## src/rtl/mem_stage_pkg.sv

```systemverilog
// rtl/mem_stage_pkg.sv - shared types and width defaults for the memory-access stage
package mem_stage_pkg;

    localparam int DATA_W_DEF = 16;
    localparam int RD_W_DEF   = 3;

    typedef enum logic {
        IDLE   = 1'b0,
        ACCESS = 1'b1
    } state_t;

    typedef struct packed {
        logic                  valid;
        logic                  we;
        logic [RD_W_DEF-1:0]   rd;
        logic [DATA_W_DEF-1:0] data;
    } wb_rec_t;

endpackage

```

## src/rtl/mem_timeout_counter.sv

```systemverilog
// rtl/mem_timeout_counter.sv - ACCESS-cycle counter that flags expiry after LIMIT cycles
module mem_timeout_counter #(
    parameter int LIMIT = 15
) (
    input  logic clk,
    input  logic rst_n,
    input  logic clear,
    input  logic en,
    output logic expire
);

    localparam int CW = $clog2(LIMIT + 1);

    logic [CW-1:0] count;

    // expire marks the last allowed cycle; the owner decides whether an ack beats it
    assign expire = en && (count == CW'(LIMIT - 1));

    always_ff @(posedge clk or negedge rst_n) begin
        if (!rst_n) begin
            count <= '0;
        end else if (clear) begin
            count <= '0;
        end else if (en && !expire) begin
            count <= count + CW'(1);
        end
    end

endmodule

```

## src/rtl/mem_stage.sv

```systemverilog
// rtl/mem_stage.sv - memory-access pipeline stage; MEM_TIMEOUT_EN adds an ACCESS timeout with fault pulse
module mem_stage
    import mem_stage_pkg::*;
#(
    parameter int DATA_W         = DATA_W_DEF,
    parameter int RD_W           = RD_W_DEF,
    parameter int TIMEOUT_CYCLES = 15
) (
    input  logic              clk,
    input  logic              rst_n,
    input  logic              in_valid,
    output logic              in_ready,
    input  logic [DATA_W-1:0] alu_result,
    input  logic [DATA_W-1:0] store_data,
    input  logic [RD_W-1:0]   rd,
    input  logic              mem_read,
    input  logic              mem_write,
    input  logic              reg_write,
    output logic              dmem_req,
    output logic              dmem_we,
    output logic [DATA_W-1:0] dmem_addr,
    output logic [DATA_W-1:0] dmem_wdata,
    input  logic [DATA_W-1:0] dmem_rdata,
    input  logic              dmem_ack,
    output logic              wb_valid,
    output logic              wb_we,
    output logic [RD_W-1:0]   wb_rd,
    output logic [DATA_W-1:0] wb_data,
    output logic              fault
);

    state_t          state;
    logic [RD_W-1:0] lat_rd;
    logic            lat_we;
    logic            timeout_expire;

    assign in_ready = (state == IDLE);

`ifdef MEM_TIMEOUT_EN
    mem_timeout_counter #(.LIMIT(TIMEOUT_CYCLES)) u_timeout (
        .clk    (clk),
        .rst_n  (rst_n),
        .clear  (state == IDLE),
        .en     (state == ACCESS),
        .expire (timeout_expire)
    );
`else
    logic unused_timeout;
    assign unused_timeout = ^TIMEOUT_CYCLES;
    assign timeout_expire = 1'b0;
`endif

    always_ff @(posedge clk or negedge rst_n) begin
        if (!rst_n) begin
            state      <= IDLE;
            lat_rd     <= '0;
            lat_we     <= 1'b0;
            dmem_req   <= 1'b0;
            dmem_we    <= 1'b0;
            dmem_addr  <= '0;
            dmem_wdata <= '0;
            wb_valid   <= 1'b0;
            wb_we      <= 1'b0;
            wb_rd      <= '0;
            wb_data    <= '0;
            fault      <= 1'b0;
        end else begin
            wb_valid <= 1'b0;
            fault    <= 1'b0;
            case (state)
                IDLE: begin
                    if (in_valid) begin
                        if (mem_write || mem_read) begin
                            // stores win over loads; a store never writes the register file
                            state      <= ACCESS;
                            dmem_req   <= 1'b1;
                            dmem_we    <= mem_write;
                            dmem_addr  <= alu_result;
                            dmem_wdata <= mem_write ? store_data : '0;
                            lat_rd     <= rd;
                            lat_we     <= reg_write && !mem_write;
                        end else begin
                            wb_valid <= 1'b1;
                            wb_we    <= reg_write;
                            wb_rd    <= rd;
                            wb_data  <= alu_result;
                        end
                    end
                end
                ACCESS: begin
                    // dmem_we still identifies a store here since it is held for the whole access
                    if (dmem_ack) begin
                        state    <= IDLE;
                        dmem_req <= 1'b0;
                        dmem_we  <= 1'b0;
                        wb_valid <= 1'b1;
                        wb_we    <= lat_we;
                        wb_rd    <= lat_rd;
                        wb_data  <= dmem_we ? '0 : dmem_rdata;
                    end else if (timeout_expire) begin
                        state    <= IDLE;
                        dmem_req <= 1'b0;
                        dmem_we  <= 1'b0;
                        fault    <= 1'b1;
                        wb_valid <= 1'b1;
                        wb_we    <= 1'b0;
                        wb_rd    <= lat_rd;
                        wb_data  <= '0;
                    end
                end
                default: state <= IDLE;
            endcase
        end
    end

endmodule

```

## config.mk

```make
export PLATFORM = asap7
export DESIGN_NAME = mem_stage
export DESIGN_NICKNAME = d
export VERILOG_FILES = /design/src/rtl/mem_stage_pkg.sv /design/src/rtl/mem_timeout_counter.sv /design/src/rtl/mem_stage.sv
export SDC_FILE = /design/constraint.sdc
export NUM_CORES = 1
export LEC_CHECK = 0
export BUFFER_PORTS_ARGS = -buffer_cell BUFx2_ASAP7_75t_R
export CAP_MARGIN = 10
export CELL_PAD_IN_SITES_DETAIL_PLACEMENT = 0
export CELL_PAD_IN_SITES_GLOBAL_PLACEMENT = 1
export CORE_ASPECT_RATIO = 1.1
export CORE_MARGIN = 1
export CORE_UTILIZATION = 35
export CORNER = WC
export DETAILED_ROUTE_END_ITERATION = 10
export PLACE_DENSITY = 0.74
export SLEW_MARGIN = 20
export SYNTH_ARGS = -nofsm -noshare
export SYNTH_HDL_FRONTEND = slang
export SYNTH_HIERARCHICAL = 1
export SYNTH_MINIMUM_KEEP_SIZE = 0
export SYNTH_SLANG_ARGS = --single-unit
```

## constraint.sdc

```tcl
# times in ps, capacitances in fF
create_clock -name clk -period 860 [get_ports clk]
set_input_delay 86 -clock clk [delete_from_list [all_inputs] [get_ports clk]]
set_output_delay 86 -clock clk [all_outputs]
set_load 5 [all_outputs]
```

==> impl_metrics.yaml <==
status:
  outcome: "completed"
worst_setup_path:
  crit_arrival_ps: 556
  start_kind: "register"
  required_ps: 919
  crit_path_end_kind: "register"
  worstSetupPathType: "reg2reg"
  cp_max_fo: 38
route:
  m3_length_microns: 477
  wl_microns: 1040
  m2_length_microns: 372
  wl_m4_microns: 133
  routed_via_density: 6.04
  drtIter0Drc: 76
  antenna_left: 0
  vias: 3384
  wire_per_inst_microns: 1.85
  firstDrtPassIters: 4
  drc: 0
power:
  p_per_area_nw_per_um2: 4180
  irDropWorstVdd_mv: 1.67
  swShare: 0.370
  intPower_mw: 0.150
  power_switching_mw: 0.0885
  seqPwrFrac: 0.354
  p_leak_nw: 504
  p_comb_frac: 0.433
  power_frac_clock: 0.212
final_layout:
  regArea_sq_um: 22.7
  final_nets: 525
  synthToLayoutAreaGrowth_pct: 25.3
  n_antenna_cell: 0
  n_fill_cell: 727
  multi_input_area_sq_um: 16.4
  drive_gt1_frac: 0.449
sta:
  rsz0062_at_grt: "no"
  tightest_slew_ps: 237
  fin_crit_sh: 0.578
  finalCriticalPeriod_ps: 497
  fmax_mhz: 2010
  setup_viol: 0
  report.final.slew_viol_count: 0
  hold_violations: 0
  timing.final.ws_setup_ps: 363
  clock_skew_ps: 4.23
  timing.slew.headroom: 0.258
  fin_setup_tns_ps: 0
grt:
  overflow: 0
  use_m2: 0.150
  grt_start_max_net_pins: 40
  grt_use_total: 0.0730
  m4_usage: 0.0410
  m3_usage: 0.138
  grt_pass1_wl_microns: 1650
  grt.busiest_layer: "M2"
  first_global_vias: 3416
run:
  drv_cap: 0
clocking:
  cts_setup_buffers: 0
  holdBufCountCts: 0
  cts_root_buf: "BUFx4"
  cts_resized: 0
  cts_tree: "built"
  clk_path_buf_depth: 2
  clk_pin_slew_ps: 29
  clkSinkCount: 60
  clock_latency_ps: 87
  cts_buffers: 9
  htreeDepth: 3
die:
  row_count: 44
  ios: 115
  die_w_microns: 12.9
  start_util: 0.354
  core_sq_um: 129
  die_h_microns: 14.0
  dieArea_sq_um: 180
placed_design:
  gp_congestion: 0.532
  dp_slack_ps: 341
  portBuffers: 113
  dp_hpwl_microns: 748
synth:
  synthTopCellsByArea: "DFFASRHQNx1 (50%), AND2x2 (8.8%), AO221x1 (6.4%)"
  ys_ff_latch: 60
  yosysMostFrequentCell: "DFFASRHQNx1"
  synth-async-reset-ratio: 1.00
  syn_inst: 324
  ys.warnings.count: 32
  synth_top_area_frac: 0.498
  syn-cell-area_sq_um: 45.6
  synth_common_cells: "DFFASRHQNx1 (60), INVx1 (58), AND2x2 (46), AO21x1 (32), OA21x2 (23)"
  netlist-cell-type-count: 21
  yosysSeqAreaShare: 0.498
  avgSynthCellArea_sq_um: 0.141
  synth_top_area_cell: "DFFASRHQNx1"
  ys.flop_type: "DFFASRHQNx1"
worst_hold_path:
  hp-class: "in2async"
[metrics by stage]
step / cell area, sq um / utilization / instances / hold slack (ps) / power (mW)
floorplan: 48.2 / - / 383 / 57.8 / 0.170
global placement: 55.4 / 0.430 / 544 / 86.2 / 0.190
detailed placement: 55.4 / 0.430 / 544 / 87.2 / 0.191
CTS: 57.2 / 0.444 / 560 / 22.8 / 0.241
global route: 57.2 / 0.444 / 560 / 22.5 / 0.248
finish: 57.2 / 0.444 / 560 / 20.9 / 0.239
[cell type report]
cell class / instances / share of cell area
Sequential cell: 60 / 0.398
Multi-Input combinational cell: 161 / 0.287
Timing Repair Buffer: 116 / 0.148
Tie cell: 61 / 0.0466
Tap cell: 88 / 0.0449
Inverter: 58 / 0.0446
Clock buffer: 16 / 0.0314
[final timing paths]
check,slack [ps],start,cells after the start,to
min reg2reg,86,lat_we,1,lat_we
min,21,rst_n,1,dmem_addr[10]
min in group clk,29,rd[1],2,lat_rd[1]
max,363,state,3,wb_data[11]
max in group asynchronous,668,rst_n,2,dmem_we
max reg2reg,363,state,3,wb_data[11]
[cell families (layout without fill, tap and decap cells)]
group | count (synthesis) | after routing | share of synthesized area
compound gates | 103 | 103 | 0.247
buf+inv | 101 | 190 | 0.140
flops | 60 | 60 | 0.498
other cells | 2 | 61 | 0.00192
simple gates | 58 | 58 | 0.112
[per-layer routing]
layer / share of wire / vias to the layer above
M1: - / 1276
M5: 0.051 / 0
M7: 0 / -
M6: 0 / 0
M3: 0.46 / 241
M4: 0.13 / 67
M2: 0.36 / 1800
[power by group through the flow]
stage          registers (mW)  clock network [mW]  logic, mW
2_1_floorplan          0.0852                   0     0.0845
3_3_place_gp           0.0864                   0      0.104
3_5_place_dp           0.0865                   0      0.104
4_1_cts                0.0850              0.0516      0.105
5_1_grt                0.0858              0.0539      0.109
6_report               0.0848              0.0508      0.104
[cells in the final DEF, fill, tap and decap left out]
cell	n
BUFx4	9
AO21x2	6
BUFx10	2
BUFx8	1
BUFx2	119
DFFASRHQNx1	60
OAI21x1	2
NOR2x1	8
TIEHIx1	60
OA21x2	23
OR2x2	2
INVx2	1
TIELOx1	1
OA211x2	1
BUFx3	1
AND2x4	1
AO221x1	20
NAND2x1	1
AOI22x1	1
AO32x1	17
INVx1	57
AO21x1	32
AOI21x1	1
AND2x2	46
[state kept, by name, indices dropped and copies added, names as in the netlist]
register and flops:
dmem_addr 16, dmem_wdata 16, wb_data 16, lat_rd 3
wb_rd 3, dmem_req 1, dmem_we 1, lat_we 1
state 1, wb_valid 1, wb_we 1
[worst max-delay path: stages (launching register included)]
cell,delay [ps]
DFFASRHQNx1,137
INVx2,103
AOI22x1,145
OA21x2,72
(Power assumes the default switching activity.)
